`src/rtl/l2_tcdm_bist_pkg.sv`:
```
// Types, constants and the pattern generator shared by the L2 TCDM BIST master.
//   state_e      : controller states
//   mode_e       : test mode selected at start
//   pattern_e    : data pattern selected at start
//   BE_ALL       : full-word byte enable
//   pattern_data : expected/write data for a given byte address
package l2_tcdm_bist_pkg;

    typedef enum logic [2:0] {
        ST_IDLE,
        ST_WRITE,
        ST_WR_DRAIN,
        ST_READ,
        ST_RD_DRAIN,
        ST_DONE
    } state_e;

    typedef enum logic [1:0] {
        MODE_WR_CHK   = 2'd0,
        MODE_WR_ONLY  = 2'd1,
        MODE_CHK_ONLY = 2'd2,
        MODE_RSVD     = 2'd3
    } mode_e;

    typedef enum logic [1:0] {
        PAT_ZERO  = 2'd0,
        PAT_ONES  = 2'd1,
        PAT_ADDR  = 2'd2,
        PAT_NADDR = 2'd3
    } pattern_e;

    localparam logic [3:0] BE_ALL = 4'hF;

    function automatic logic [31:0] pattern_data(input pattern_e pat, input logic [31:0] addr);
        logic [31:0] data;
        case (pat)
            PAT_ZERO:  data = '0;
            PAT_ONES:  data = '1;
            PAT_ADDR:  data = addr;
            PAT_NADDR: data = ~addr;
            default:   data = '0;
        endcase
        return data;
    endfunction

endpackage

```
`src/rtl/l2_tcdm_bist_master.sv`:
```
// TCDM initiator running a write-then-read-back memory test over a programmable
// address range, counting data mismatches and response errors.
//   clk_i/rst_ni          : clock, asynchronous active-low reset
//   start_i, mode_i, pattern_i, base_addr_i, num_words_i : test setup, sampled on start
//   busy_o, done_o        : status (done_o is a one-cycle pulse)
//   err_cnt_o             : saturating error count
//   first_err_addr_o      : address of first error (valid when err_cnt_o != 0)
//   req_o/add_o/wen_o/wdata_o/be_o, gnt_i : TCDM request channel
//   r_valid_i/r_rdata_i/r_opc_i           : TCDM in-order response channel
module l2_tcdm_bist_master
    import l2_tcdm_bist_pkg::*;
#(
    parameter int unsigned CNT_W           = 20,
    parameter int unsigned ADDR_STRIDE     = 4,
    parameter int unsigned MAX_OUTSTANDING = 2,
    parameter int unsigned ERR_W           = 16
) (
    input  logic             clk_i,
    input  logic             rst_ni,
    input  logic             start_i,
    input  logic [1:0]       mode_i,
    input  logic [1:0]       pattern_i,
    input  logic [31:0]      base_addr_i,
    input  logic [CNT_W-1:0] num_words_i,
    output logic             busy_o,
    output logic             done_o,
    output logic [ERR_W-1:0] err_cnt_o,
    output logic [31:0]      first_err_addr_o,
    output logic             req_o,
    output logic [31:0]      add_o,
    output logic             wen_o,
    output logic [31:0]      wdata_o,
    output logic [3:0]       be_o,
    input  logic             gnt_i,
    input  logic             r_valid_i,
    input  logic [31:0]      r_rdata_i,
    input  logic             r_opc_i
);

    localparam int unsigned OUT_W = $clog2(MAX_OUTSTANDING + 1);

    state_e             state_q, state_d;
    mode_e              mode_q, mode_d;
    pattern_e           pat_q, pat_d;
    logic [31:0]        base_q, base_d;
    logic [CNT_W-1:0]   num_q, num_d;
    logic [CNT_W-1:0]   idx_q, idx_d;
    logic [CNT_W-1:0]   ridx_q, ridx_d;
    logic [OUT_W-1:0]   out_q, out_d;
    logic [ERR_W-1:0]   err_q, err_d;
    logic [31:0]        ferr_q, ferr_d;

    logic        issue_st, accept, last_issue;
    logic        rsp_active, stray, rsp_ok, rsp_is_read, rsp_err;
    logic [31:0] rsp_addr;

    assign issue_st   = (state_q == ST_WRITE) || (state_q == ST_READ);
    assign req_o      = issue_st && (out_q < OUT_W'(MAX_OUTSTANDING));
    assign accept     = req_o && gnt_i;
    assign last_issue = (idx_q == num_q - CNT_W'(1));

    // Request fields derive from registered state only, so they hold while stalled.
    assign add_o   = base_q + 32'(idx_q) * 32'(ADDR_STRIDE);
    assign wen_o   = (state_q != ST_WRITE);
    assign wdata_o = pattern_data(pat_q, add_o);
    assign be_o    = BE_ALL;

    assign busy_o           = (state_q != ST_IDLE);
    assign done_o           = (state_q == ST_DONE);
    assign err_cnt_o        = err_q;
    assign first_err_addr_o = ferr_q;

    // Write responses are fully drained before reads start, so the state alone
    // tells whether a response belongs to a read.
    assign rsp_addr    = base_q + 32'(ridx_q) * 32'(ADDR_STRIDE);
    assign rsp_active  = r_valid_i && (state_q != ST_IDLE) && (state_q != ST_DONE);
    assign stray       = rsp_active && (out_q == '0);
    assign rsp_ok      = rsp_active && !stray;
    assign rsp_is_read = (state_q == ST_READ) || (state_q == ST_RD_DRAIN);
    assign rsp_err     = stray || r_opc_i ||
                         (rsp_is_read && (r_rdata_i != pattern_data(pat_q, rsp_addr)));

    always_comb begin
        state_d = state_q;
        mode_d  = mode_q;
        pat_d   = pat_q;
        base_d  = base_q;
        num_d   = num_q;
        idx_d   = idx_q;
        ridx_d  = ridx_q;
        out_d   = out_q;
        err_d   = err_q;
        ferr_d  = ferr_q;

        if (accept && !rsp_ok) begin
            out_d = out_q + OUT_W'(1);
        end else if (!accept && rsp_ok) begin
            out_d = out_q - OUT_W'(1);
        end

        if (rsp_ok) begin
            ridx_d = ridx_q + CNT_W'(1);
        end

        if (rsp_active && rsp_err) begin
            if (err_q != '1) begin
                err_d = err_q + ERR_W'(1);
            end
            if (err_q == '0) begin
                ferr_d = rsp_addr;
            end
        end

        case (state_q)
            ST_IDLE: begin
                if (start_i) begin
                    mode_d = mode_e'(mode_i);
                    pat_d  = pattern_e'(pattern_i);
                    base_d = base_addr_i;
                    num_d  = num_words_i;
                    idx_d  = '0;
                    ridx_d = '0;
                    err_d  = '0;
                    ferr_d = '0;
                    if (num_words_i == '0) begin
                        state_d = ST_DONE;
                    end else if (mode_e'(mode_i) == MODE_CHK_ONLY) begin
                        state_d = ST_READ;
                    end else begin
                        state_d = ST_WRITE;
                    end
                end
            end
            ST_WRITE: begin
                if (accept) begin
                    if (last_issue) begin
                        idx_d   = '0;
                        state_d = ST_WR_DRAIN;
                    end else begin
                        idx_d = idx_q + CNT_W'(1);
                    end
                end
            end
            // Drains look at the next outstanding count so done follows the
            // final response by one cycle.
            ST_WR_DRAIN: begin
                if (out_d == '0) begin
                    ridx_d  = '0;
                    state_d = (mode_q == MODE_WR_ONLY) ? ST_DONE : ST_READ;
                end
            end
            ST_READ: begin
                if (accept) begin
                    if (last_issue) begin
                        idx_d   = '0;
                        state_d = ST_RD_DRAIN;
                    end else begin
                        idx_d = idx_q + CNT_W'(1);
                    end
                end
            end
            ST_RD_DRAIN: begin
                if (out_d == '0) begin
                    state_d = ST_DONE;
                end
            end
            ST_DONE: begin
                state_d = ST_IDLE;
            end
            default: begin
                state_d = ST_IDLE;
            end
        endcase
    end

    always_ff @(posedge clk_i or negedge rst_ni) begin
        if (!rst_ni) begin
            state_q <= ST_IDLE;
            mode_q  <= MODE_WR_CHK;
            pat_q   <= PAT_ZERO;
            base_q  <= '0;
            num_q   <= '0;
            idx_q   <= '0;
            ridx_q  <= '0;
            out_q   <= '0;
            err_q   <= '0;
            ferr_q  <= '0;
        end else begin
            state_q <= state_d;
            mode_q  <= mode_d;
            pat_q   <= pat_d;
            base_q  <= base_d;
            num_q   <= num_d;
            idx_q   <= idx_d;
            ridx_q  <= ridx_d;
            out_q   <= out_d;
            err_q   <= err_d;
            ferr_q  <= ferr_d;
        end
    end

endmodule

```
`config.mk`:
```
export PLATFORM = asap7
export DESIGN_NAME = l2_tcdm_bist_master
export DESIGN_NICKNAME = d
export VERILOG_FILES = /design/src/rtl/l2_tcdm_bist_pkg.sv /design/src/rtl/l2_tcdm_bist_master.sv
export SDC_FILE = /design/constraint.sdc
export NUM_CORES = 1
export LEC_CHECK = 0
export ABC_AREA = 1
export ABC_CLOCK_PERIOD_IN_PS = 470
export BUFFER_PORTS_ARGS = -buffer_cell BUFx4_ASAP7_75t_R
export CORE_MARGIN = 1
export CORE_UTILIZATION = 55
export CORNER = BC
export CTS_BUF_LIST = BUFx4_ASAP7_75t_R BUFx8_ASAP7_75t_R
export DETAILED_ROUTE_END_ITERATION = 12
export GPL_ROUTABILITY_DRIVEN = 1
export PLACE_DENSITY = 0.77
export SLEW_MARGIN = 20
export SYNTH_ARGS = -nofsm -noshare
export SYNTH_HDL_FRONTEND = slang
export SYNTH_SLANG_ARGS = --single-unit
```
`constraint.sdc`:
```
# times in ps, capacitances in fF
create_clock -name clk_i -period 470 [get_ports clk_i]
set_input_delay 70.5 -clock clk_i [delete_from_list [all_inputs] [get_ports clk_i]]
set_output_delay 70.5 -clock clk_i [all_outputs]
set_load 1 [all_outputs]
```
* Yosys cells after proc, flatten, opt, wreduce, memory -nomap -nowiden
Index checks and enable logic that the tools add are counted.
** Word-level totals
- Register bits :: 149
- Bits of input ports :: 94
- Word-level logic and storage cells :: 104
** Operators by class
- $add $sub $neg :: 8
- $lt $le $gt $ge :: 1
- Equal/unequal tests :: 23
- Mux-type cells :: 31
- Bitwise operators :: 2
- Reductions and logical operators :: 29
** Operators with widths (number)
- 32-bit one-hot mux with 4 select lines :: 2
- 32-bit two-way mux :: 4
- 20-bit two-way mux :: 6
- 20-bit one-hot mux with 2 select lines :: 2
- 32-bit by 22-bit adder with 32-bit output :: 2
- 16-bit two-way mux :: 4
- 32-bit inverter :: 2
- 20-bit by 1-bit adder with 20-bit output (second input constant) :: 2
- 32-bit != test :: 1
- 3-bit two-way mux :: 9
- 20-bit equality test :: 1
- 20-bit zero test :: 1
- 20-bit by 1-bit subtractor with 20-bit output (second input constant) :: 1
- 16-bit by 1-bit adder with 16-bit output (second input constant) :: 1
- 16-bit zero test :: 1
- 16-bit != test (second input constant) :: 1
- 3-bit one-hot mux with 5 select lines :: 1
- 2-bit != test (second input constant) :: 6
- 1-bit logical AND :: 10
- 7-bit AND reduction :: 1
- 2-bit equality test (second input constant) :: 3
- 3-bit by 2-bit equality test with 1-bit output (second input constant) :: 2
- 3-bit equality test (second input constant) :: 2
- 2-bit zero test :: 3
- other kinds (17) :: 26

* Longest topological paths before layout
Gate-level depths: netlist of run 1.
- Depth in word-level cells :: 12
- Depth in mapped cells :: 24
- Gate-level depth less buffers :: 21

* Worst setup path after synthesis of run 1
No wires, ideal clock.
- Path kind :: register -> register
- Start point :: reg base_q[3]
- End point :: reg ferr_q[30], in the netlist first_err_addr_o[30]
- Setup time :: 14.9 ps
- Arrival time :: 409.3 ps
- Required time :: 455.1 ps
- Path slack :: 45.8 ps
- Cell stages (with the launch flop) :: 22
- Path buffers :: 1
- Clock period less this slack :: 424.2 ps
- Path through :: DFFASRHQNx1 INVx1 FAx1 INVx1 NAND2x1 AOI21x1 NAND3x1 NAND2x1 NAND2x1 AO21x2 NAND2x1 NAND2x1 NAND2x1 XOR2x2 NOR2x1 NAND2x1 OAI21x1 AOI21x1 NAND2x2 BUFx3 AND2x2 NOR2x1
** Between the ends
- Longest elaborated chain between the ends :: 10
** Ends and longest elaborated chain
- from (decl) :: line l2_tcdm_bist_master.sv:45 : logic [31:0] base_q, base_d;
- from (signal assigned) :: line l2_tcdm_bist_master.sv:192 : base_q <= base_d;
- 32-bit by 22-bit adder with 32-bit output (*) :: line l2_tcdm_bist_master.sv:75 : assign rsp_addr = base_q + 32'(ridx_q) * 32'(ADDR_STRIDE);
- 32-bit inverter :: line l2_tcdm_bist_pkg.sv:40 : PAT_NADDR: data = ~addr;
- 32-bit one-hot mux with 4 select lines :: line l2_tcdm_bist_pkg.sv:36 : case (pat)
- 32-bit != test :: line l2_tcdm_bist_master.sv:81 : (rsp_is_read && (r_rdata_i != pattern_data(pat_q, rsp_addr)));
- 1-bit logical AND :: line l2_tcdm_bist_master.sv:81
- 1-bit logical OR :: line l2_tcdm_bist_master.sv:80 : assign rsp_err = stray || r_opc_i ||
- 1-bit logical AND :: line l2_tcdm_bist_master.sv:105 : if (rsp_active && rsp_err) begin
- 32-bit two-way mux (*) :: line l2_tcdm_bist_master.sv:105
- 32-bit two-way mux :: line l2_tcdm_bist_master.sv:116 : if (start_i) begin
- 32-bit two-way mux (*) :: line l2_tcdm_bist_master.sv:114 : case (state_q)
- via ferr_d[30] :: line l2_tcdm_bist_master.sv:51 : logic [31:0] ferr_q, ferr_d;
- to (signal assigned) :: line l2_tcdm_bist_master.sv:198 : ferr_q <= ferr_d;
- to (decl) :: line l2_tcdm_bist_master.sv:51
Mark *: on every way through the listed nets, which the timed path passes. The rest lies on a longest branch.
A chain may end at the register's enable or synchronous reset.

* Worst setup path after layout of run 1
- Start point :: reg base_q[4]
- End point :: out wdata_o[20]
** Between the ends
- Longest elaborated chain between the ends :: 3
** Ends and longest elaborated chain
- 32-bit by 22-bit adder with 32-bit output (*) :: line l2_tcdm_bist_master.sv:63 : assign add_o = base_q + 32'(idx_q) * 32'(ADDR_STRIDE);
- 32-bit inverter :: line l2_tcdm_bist_pkg.sv:40
- 32-bit one-hot mux with 4 select lines (*) :: line l2_tcdm_bist_pkg.sv:36
- to (decl) :: line l2_tcdm_bist_master.sv:32 : output logic [31:0] wdata_o,
Every way passes the cells marked *; elsewhere a longest branch is shown, timed or not.

==> flow_summary.json, run 1 <==
{
  "place.gp.congestion": 0.585,
  "synth.distinct_cells": 37,
  "grt_pass1_vias": 14398,
  "core_area_sq_um": 381,
  "synthToLayoutAreaGrowth_pct": 16.3,
  "place_hpwl_um": 3740,
  "cts_sinks": 149,
  "required_ps": 400,
  "rows": 72,
  "io_buffers": 209,
  "synthCells": 1759,
  "crit_path_start_kind": "flop",
  "hp-class": "input port to flop",
  "run_status": "finished clean",
  "synth_ff_type": "DFFASRHQNx1",
  "drc": 0,
  "detail_route.wl_per_cell_um": 2.04,
  "relSlewSlack": 0.498,
  "finalSetupViolations": 0,
  "grtUsageTotal": 0.121,
  "synth_area_sq_um": 213,
  "rsz0062_at_grt": "yes",
  "grt_overflow": 0,
  "cts_tree": "built",
  "vias": 15488,
  "post-route-util": 0.649,
  "fp.dieW_um": 21.7,
  "numCtsBuffers": 17,
  "ys_seq_area_frac": 0.266,
  "sequential_cell_area_sq_um": 56.5,
  "multiInputGateArea_sq_um": 137,
  "synth_top_area_share": 0.266,
  "syn_area_per_cell_sq_um": 0.121,
  "layout_min_cycle_time_ps": 470,
  "ys_seq_elements": 149,
  "initial_core_util": 0.558,
  "diodes": 0,
  "grt_max_degree": 74,
  "worst_slack_ps": 0.235,
  "endpoint_kind": "output pin",
  "die-area_sq_um": 469,
  "fillCellCount": 2121,
  "antenna_left": 0,
  "fin_crit_sh": 1.00,
  "drv_cap": 0,
  "ctsHtreeMaxLevel": 4,
  "final_common_cell": "INVx1",
  "power.leakage_nw": 147,
  "clk_latency_ps": 62,
  "max_slew.worst_pin.slew_ps": 161,
  "p_per_area_mw_per_mm2": 18800,
  "wl_um": 4600,
  "critPathArrivalTime_ps": 399,
  "first_pass_iters": 4,
  "yosys-top-cells-area": "DFFASRHQNx1 27%, XOR2x2 10%, NOR2x1 9.2%",
  "layout.nets": 2197,
  "die_h_um": 21.7,
  "ys_async_sr_fraction": 1.00,
  "ff2ff_setup_slack_ps": 28,
  "final_cell_mix": "270 x INVx1, 222 x NOR2x1, 205 x BUFx4",
  "yosys.area.top_type": "DFFASRHQNx1",
  "maxSlewViolCount": 0,
  "peakVddDrop_v": 0.00600,
  "worstSetupPathType": "flop to output pin",
  "crit_fanout": 3,
  "viasPerCell": 6.86,
  "drtIter0Drc": 200,
  "ctsRootBufferMaster": "BUFx4",
  "yosys_warnings": 1,
  "cts_buffer_depth": 2,
  "fmax_mhz": 2130,
  "grt_pass1_wl_um": 7170,
  "clkSlewWorstSetupHoldPaths_ps": 17,
  "drive_gt1_frac": 0.289,
  "io_pins": 214,
  "pre_cts_ws_ps": 33.3,
  "hold_viol": 0,
  "final.setup_skew_ps": 5.57
}
## final timing paths
path,start,endpoint,depth (start not counted)
max,base_q[4],wdata_o[20],18
min,mode_i[1],mode_q[1],2
max reg2reg,ridx_q[1],first_err_addr_o[21],21
min reg2reg,idx_q[7],idx_q[7],1
max in group asynchronous,rst_ni,base_q[25],2
min in group asynchronous,rst_ni,num_q[1],1
## final cells by class
class,instances,area share
Clock inverter,14,0.00578
Inverter,277,0.0494
Sequential cell,149,0.229
Timing Repair Buffer,263,0.107
Multi-Input combinational cell,1239,0.553
Tap cell,144,0.0170
Tie cell,153,0.0271
Clock buffer,18,0.0124
## synthesized netlist by cell type (3+ instances only)
library cell / instances
OAI21x1: 116
XOR2x2: 136
INVx1: 272
INVx2: 5
AOI22x1: 4
NOR2x1: 223
NOR3x1: 19
AND4x1: 5
AND2x2: 76
BUFx3: 16
MAJx2: 5
BUFx6f: 4
OR4x1: 5
OR2x2: 7
NAND2x1: 171
NAND3x1: 48
AO21x1: 124
AND3x1: 85
BUFx2: 73
DFFASRHQNx1: 149
FAx1: 3
NOR2x2: 4
OAI22x1: 19
AO22x1: 4
OA21x2: 17
AND5x1: 7
AOI21x1: 96
NAND2x2: 6
XNOR2x2: 47
## per-stage QoR
| stage | total power [mW] | area [sq um] | std cells | setup TNS [ps] | hold slack, ps |
|---|---|---|---|---|---|
| after floorplan | 3.46 | 219 | 1911 | 0 | 43.7 |
| after CTS | 4.63 | 246 | 2241 | -10.3 | 24.3 |
| after detailed placement | 4.20 | 240 | 2193 | 0 | 46.7 |
| after global routing | 4.82 | 247 | 2257 | -34.2 | 22.1 |
| after global placement | 4.17 | 240 | 2193 | 0 | 45.5 |
| final | 4.65 | 247 | 2257 | 0 | 26.8 |
## repair_timing
| item | CTS | global route |
|---|---|---|
| cloned | 0 | 0 |
| pin swaps | 14 | 19 |
| resized for setup | 7 | 5 |
| hold buffers | 0 | 0 |
| setup buffers | 16 | 16 |
| endpoints found under the hold margin | 0 | 0 |
| endpoints found under the setup margin | 19 | 16 |
## sequential cells by signal, summed over array words and instances (netlist names)
| signal | flops |
|---|---|
| num_q | 20 |
| idx_q | 20 |
| mode_q | 2 |
| base_q | 32 |
| first_err_addr_o | 32 |
| state_q | 3 |
| out_q | 2 |
| err_cnt_o | 16 |
| ridx_q | 20 |
| pat_q | 2 |
## routing by layer
layer,up-vias,track usage,wire (um)
M7,-,0,0
M6,0,0,0
M5,0,0.0304,167
M4,154,0.0274,484
M3,883,0.255,2310
M2,8385,0.275,1630
M1,6066,-,-
## logic make-up after synthesis
family | Yosys count | share of synthesized area
xor+xnor | 183 | 0.138
buf+inv | 370 | 0.0917
simple gates | 660 | 0.299
compound gates | 388 | 0.199
other cells | 1 | 0.000206
flops | 149 | 0.266
fa+ha+maj | 8 | 0.00597
## power by group
| group | leakage, nW | total, mW | switching [mW] | internal, mW |
|---|---|---|---|---|
| clock network | 3.57 | 0.394 | 0.206 | 0.188 |
| registers | 16.0 | 0.884 | 0.231 | 0.652 |
| logic | 127 | 3.38 | 1.64 | 1.73 |
| total | 147 | 4.65 | 2.08 | 2.58 |
## worst max-delay path, cell delays in order (launching register included)
cell and delay [ps]:
DFFASRHQNx1 51, BUFx3 19, NOR2x2 8, AO21x2 22
FAx1 17, INVx1 12, AO21x1 17, OA21x2 13
INVx1 6, OA211x2 19, NOR2x1 9, AO21x2 20
AO21x1 18, AO21x2 23, AOI21x1 10, XOR2x2 26
NAND2x1 7, XOR2x2 25, BUFx6f 12
Power figures use the tool's default switching activity.
==> inputs of run 2 (changes only) <==
==> constraint.sdc (replaced) <==
# times in ps, capacitances in fF
create_clock -name clk_i -period 470 [get_ports clk_i]
set_input_delay 94 -clock clk_i [delete_from_list [all_inputs] [get_ports clk_i]]
set_output_delay 94 -clock clk_i [all_outputs]
set_load 1 [all_outputs]
==> run 2 against run 1 <==
  * The flow now finishes with violations (setup timing)
  * Power increased by 0.98%
  * Sequential power shrank 0.7%
  * Via count barely moved
  * Global-route usage about the same
  * Clock power is 5% lower
  * Worst hold slack gained 13 ps
  * Cell count grew 0.71%
  * Critical path depth is the same
  * Die area stayed put
  * Combinational power up 2%
==> flow_summary.json, run 2 (synthesized netlist as in run 1, its figures left out) <==
{
  "run_status": "finished with violations",
  "m2_usage": 0.274,
  "numCtsBuffers": 17,
  "initial_core_util": 0.558,
  "cts_sinks": 149,
  "wl_um": 4590,
  "detail_route.wl_per_cell_um": 2.02,
  "final_common_cell": "INVx1",
  "clk_latency_ps": 61,
  "worstSetupPathType": "flop to output pin",
  "crit_family": "compound AO/OA/AOI/OAI gates",
  "fmax_mhz": 2040,
  "layout_min_cycle_time_ps": 490,
  "diodes": 0,
  "ctsHtreeMaxLevel": 4,
  "maxSlewViolCount": 0,
  "die_h_um": 21.7,
  "rsz0062_at_grt": "yes",
  "relSlewSlack": 0.362,
  "first_pass_iters": 4,
  "combPwrFrac": 0.733,
  "m4_usage": 0.0298,
  "placed_cell_area_sq_um": 240,
  "die-area_sq_um": 469,
  "sw_frac_of_total": 0.443,
  "power.leakage_nw": 149,
  "fp.dieW_um": 21.7,
  "hold_viol": 0,
  "critPathArrivalTime_ps": 396,
  "antenna_left": 0,
  "required_ps": 376,
  "use_m3": 0.258,
  "drive_gt1_frac": 0.295,
  "grt_pass1_vias": 14559,
  "layout.nets": 2214,
  "max_slew.worst_pin.slew_ps": 204,
  "dp.cells": 2197,
  "drv_cap": 0,
  "cp_num_buf_inv": 3,
  "grtUsageTotal": 0.121,
  "sequential_cell_area_sq_um": 56.5,
  "vias": 15492,
  "cts_buffer_depth": 2,
  "share_seq_of_total_power": 0.187,
  "grt_pass1_wl_um": 7210,
  "p_per_area_mw_per_mm2": 18900,
  "path_cells": "NOR2x1 > AO21x1 > AO21x2 > FAx1 > INVx1 > AO21x1 > OA21x2 > INVx1 > OA211x2 > NOR2x1 > AO21x2 > AO21x1 > AO21x2 > AOI21x1 > XOR2x2 > NAND2x1 > XOR2x2 > BUFx6f",
  "final_cell_mix": "268 x INVx1, 222 x NOR2x1, 188 x BUFx4",
  "ctsRootBufferMaster": "BUFx4",
  "peakVddDrop_v": 0.00598,
  "critPathSlowestCell": "DFFASRHQNx1",
  "grt_max_degree": 80,
  "rows": 72,
  "viasPerCell": 6.82,
  "crit_path_start_kind": "flop",
  "io_pins": 214,
  "grt_overflow": 0,
  "p_sw_mw": 2.08,
  "fillCellCount": 2101,
  "core_area_sq_um": 381,
  "p_int_mw": 2.61,
  "crit_fanout": 3,
  "drc": 0,
  "place_hpwl_um": 3730,
  "synthToLayoutAreaGrowth_pct": 17.2,
  "p_total_mw": 4.70,
  "drtIter0Drc": 244,
  "clkPwrFrac": 0.080,
  "final.setup_skew_ps": 4.65,
  "clkSlewWorstSetupHoldPaths_ps": 13,
  "hp-class": "input port to async pin",
  "violations": "setup timing",
  "endpoint_kind": "output pin",
  "slowest_delay_ps": 44,
  "top_usage_layer": "M2",
  "place.gp.congestion": 0.588,
  "io_buffers": 209,
  "cts_tree": "built",
  "fin_hold_ws_ps": 39.9,
  "multiInputGateArea_sq_um": 137,
  "finalSetupViolations": 12,
  "worst_slack_ps": -19.7,
  "final_cell_area_sq_um": 249,
  "fin_crit_sh": 1.04,
  "finalNonFillerCells": 2273
}
-- run 2: changes by cell type in the layout (fill, tap and decap cells not counted), moves of 3 or more --
cell / previous run / this run
INVx5: 6 / 2
BUFx4f: 4 / 15
BUFx6f: 6 / 14
BUFx3: 49 / 64
INVx2: 8 / 14
INVx3: 6 / 3
BUFx4: 205 / 188
-- run 2: metrics by stage --
stage | TNS (ps) | utilization | setup slack [ps]
after global placement | 0 | 0.630 | 20.5
after CTS | -149 | 0.649 | -24.9
after detailed placement | 0 | 0.630 | 16.5
after floorplan | 0 | - | 27.1
final | -123 | 0.654 | -19.7
after global routing | -410 | 0.654 | -35.9
-- run 2: layer usage --
| metal | up-vias | wire [um] |
|---|---|---|
| M7 | - | 0 |
| M4 | 154 | 479 |
| M6 | 0 | 3 |
| M5 | 2 | 143 |
| M1 | 6099 | - |
| M2 | 8361 | 1630 |
| M3 | 876 | 2330 |
-- run 2: final cells by class --
cell class,instances,area share
well taps,144,0.0169
clock buffers,18,0.0123
tie cells,153,0.0269
flip-flops and latches,149,0.227
multi-input cells,1239,0.549
clock inverters,13,0.00486
repair buffers,280,0.114
inverters,277,0.0492
-- run 2: repair_timing --
action | in CTS | in global routing
setup buffers | 27 | 19
gates resized for setup | 23 | 17
pin swaps | 35 | 24
endpoints found under the setup margin | 23 | 25
hold buffers | 0 | 0
-- run 2: power by group through the flow --
stage	combinational, mW	clock, mW	sequential (mW)
after global routing	3.58	0.392	0.892
final	3.45	0.375	0.878
after floorplan	2.67	0	0.796
after global placement	3.28	0	0.898
after CTS	3.38	0.377	0.882
after detailed placement	3.30	0	0.901
-- run 2: worst paths after layout --
check	startpoint	endpoint	slack (ps)	cells after the start
min reg2reg	first_err_addr_o[0]	first_err_addr_o[0]	47	3
max reg2reg	ridx_q[1]	first_err_addr_o[21]	27	21
max	base_q[2]	wdata_o[20]	-20	18
min	rst_ni	err_cnt_o[2]	40	1
max in group asynchronous	rst_ni	first_err_addr_o[21]	339	2
min in group clk_i	first_err_addr_o[0]	first_err_addr_o[0]	47	3
==> inputs of run 3 (changes only) <==
--- a/config.mk
+++ b/config.mk
@@ -9,12 +9,11 @@
 export ABC_CLOCK_PERIOD_IN_PS = 470
 export BUFFER_PORTS_ARGS = -buffer_cell BUFx4_ASAP7_75t_R
 export CORE_MARGIN = 1
-export CORE_UTILIZATION = 55
+export CORE_UTILIZATION = 40
 export CORNER = BC
-export CTS_BUF_LIST = BUFx4_ASAP7_75t_R BUFx8_ASAP7_75t_R
 export DETAILED_ROUTE_END_ITERATION = 12
 export GPL_ROUTABILITY_DRIVEN = 1
-export PLACE_DENSITY = 0.77
+export PLACE_DENSITY = 0.59
 export SLEW_MARGIN = 20
 export SYNTH_ARGS = -nofsm -noshare
 export SYNTH_HDL_FRONTEND = slang
==> run 3 against run 2 <==
  * The run still ends with setup timing unresolved
  * Global-route usage shrank 2.3 points
  * Die area increased by 34%
  * Design area increased by 1.7%
  * Clock power is 70% higher
==> flow_summary.json, run 3 (synthesized netlist as in run 1, its figures left out) <==
{
  "run_status": "finished with violations",
  "violations": "setup timing",
  "detail_route.wl_per_cell_um": 2.17,
  "use_m3": 0.195,
  "io_buffers": 209,
  "m2_usage": 0.235,
  "place.gp.congestion": 0.575,
  "finalSetupViolations": 14,
  "required_ps": 376,
  "final_common_cell": "INVx1",
  "max_slew.worst_pin.slew_ps": 264,
  "hold_buffers": 0,
  "first_pass_iters": 4,
  "cts_sinks": 149,
  "final_cell_mix": "269 x INVx1, 221 x NOR2x1, 184 x BUFx4",
  "path_cells": "BUFx3 > NOR2x2 > AO21x2 > FAx1 > INVx1 > AO21x1 > OA21x2 > INVx1 > OA211x2 > NOR2x1 > AO21x2 > AO21x1 > AO21x2 > AOI21x1 > XOR2x2 > NAND2x1 > XOR2x2 > BUFx6f",
  "worstSetupPathType": "flop to output pin",
  "crit_fanout": 3,
  "crit_path_start_kind": "flop",
  "final.setup_skew_ps": 25.2,
  "layout_min_cycle_time_ps": 487,
  "drtIter0Drc": 164,
  "drc": 0,
  "multiInputGateArea_sq_um": 137,
  "vias": 15657,
  "finalSetupTns_ps": -128,
  "fp.dieW_um": 25.1,
  "numCtsBuffers": 17,
  "p_int_mw": 2.84,
  "maxSlewViolCount": 0,
  "endpoint_kind": "output pin",
  "grt_overflow": 0,
  "diodes": 0,
  "viasPerCell": 6.79,
  "hp-class": "input port to async pin",
  "initial_core_util": 0.403,
  "fin_crit_sh": 1.04,
  "clk_latency_ps": 79,
  "io_pins": 214,
  "grtUsageTotal": 0.0983,
  "slowest_delay_ps": 47,
  "peakVddDrop_v": 0.00571,
  "p_sw_mw": 2.13,
  "relSlewSlack": 0.174,
  "route.layer.m2.wl_um": 2040,
  "synthToLayoutAreaGrowth_pct": 19.2,
  "grt_max_degree": 100,
  "place_hpwl_um": 4040,
  "fmax_mhz": 2050,
  "clkSlewWorstSetupHoldPaths_ps": 11,
  "final_cell_area_sq_um": 253,
  "endpoint": "wdata_o[20]",
  "drive_gt1_frac": 0.299,
  "ctsRootBufferMaster": "BUFx8",
  "die_h_um": 25.1,
  "wl_um": 5000,
  "share_seq_of_total_power": 0.175,
  "critPathArrivalTime_ps": 393,
  "antenna_left": 0,
  "layout.nets": 2222,
  "rows": 85,
  "sequential_cell_area_sq_um": 56.5,
  "drv_cap": 0,
  "startpoint": "idx_q[2]",
  "rsz0062_at_grt": "yes",
  "wl_m3_um": 2420,
  "top_usage_layer": "M2",
  "placed_cell_area_sq_um": 241,
  "clkPwrFrac": 0.128,
  "combPwrFrac": 0.697,
  "wl_m4_um": 404,
  "dp.cells": 2230,
  "grt_pass1_wl_um": 7590,
  "worst_slack_ps": -17.3,
  "fillCellCount": 2838,
  "cts_buffer_depth": 2,
  "cts_tree": "built",
  "cpMostUsedCell": "AO21x2",
  "p_per_area_mw_per_mm2": 19600,
  "ff2ff_setup_slack_ps": 32,
  "regToRegStartpoint": "ridx_q[4]",
  "core_area_sq_um": 528,
  "pre_cts_ws_ps": 19.3,
  "r2r_cells": 21,
  "die-area_sq_um": 628,
  "finalNonFillerCells": 2307,
  "sw_frac_of_total": 0.428,
  "critPathSlowestCell": "DFFASRHQNx1",
  "hold_viol": 0,
  "ctsHtreeMaxLevel": 4,
  "r2r-end": "first_err_addr_o[29]",
  "m4_usage": 0.0285,
  "power.leakage_nw": 153,
  "grt_pass1_vias": 14086
}
run 3: power groups by stage:
stage | registers (mW) | logic, mW | clock network, mW
global route | 0.884 | 3.62 | 0.662
finish | 0.869 | 3.46 | 0.638
floorplan | 0.796 | 2.67 | 0
detailed placement | 0.891 | 3.35 | 0
CTS | 0.876 | 3.43 | 0.637
global placement | 0.888 | 3.34 | 0
run 3: area by class of cell:
cell class,instances,share of cell area
flip-flops and latches,149,0.223
tie cells,153,0.0264
clock inverters,6,0.00184
clock buffers,25,0.0262
repair buffers,288,0.115
inverters,277,0.0483
multi-input cells,1239,0.540
well taps,170,0.0196
run 3: metrics by stage:
stage / utilization / hold WS, ps / total power, mW
2_1_floorplan: - / 43.7 / 3.46
3_3_place_gp: 0.457 / 46.3 / 4.22
3_5_place_dp: 0.457 / 46.7 / 4.24
4_1_cts: 0.476 / 35.1 / 4.94
5_1_grt: 0.480 / 21.7 / 5.16
6_report: 0.480 / 21.2 / 4.97
run 3: per-layer routing:
metal  up-vias  part of all wire
M1        6115                 -
M2        8701              0.41
M3         700              0.48
M4         141             0.081
M5           0             0.027
M6           0                 0
M7           -                 0
run 3: worst max-delay path, delay by kind of cell (launching register included):
| kind | cells | cell delay, ps |
|---|---|---|
| flops | 1 | 47 |
| buf+inv | 4 | 48 |
| compound gates | 8 | 142 |
| fa+ha+maj | 1 | 17 |
| simple gates | 3 | 26 |
| xor+xnor | 2 | 53 |
run 3: timing repair:
action | 4_1_cts | 5_1_grt
setup endpoints to repair | 22 | 27
pin swaps | 38 | 39
setup buffers | 24 | 22
resized for setup | 28 | 11
run 3: how the worst min path moves through the flow:
stage | from | endpoint | cells past startpoint
after floorplan | idx_q[7] | idx_q[7] | 1
after global placement | idx_q[7] | idx_q[7] | 1
after detailed placement | idx_q[7] | idx_q[7] | 1
after CTS | rst_ni | err_cnt_o[10] | 1
after global routing | rst_ni | err_cnt_o[15] | 1
final | rst_ni | err_cnt_o[15] | 1
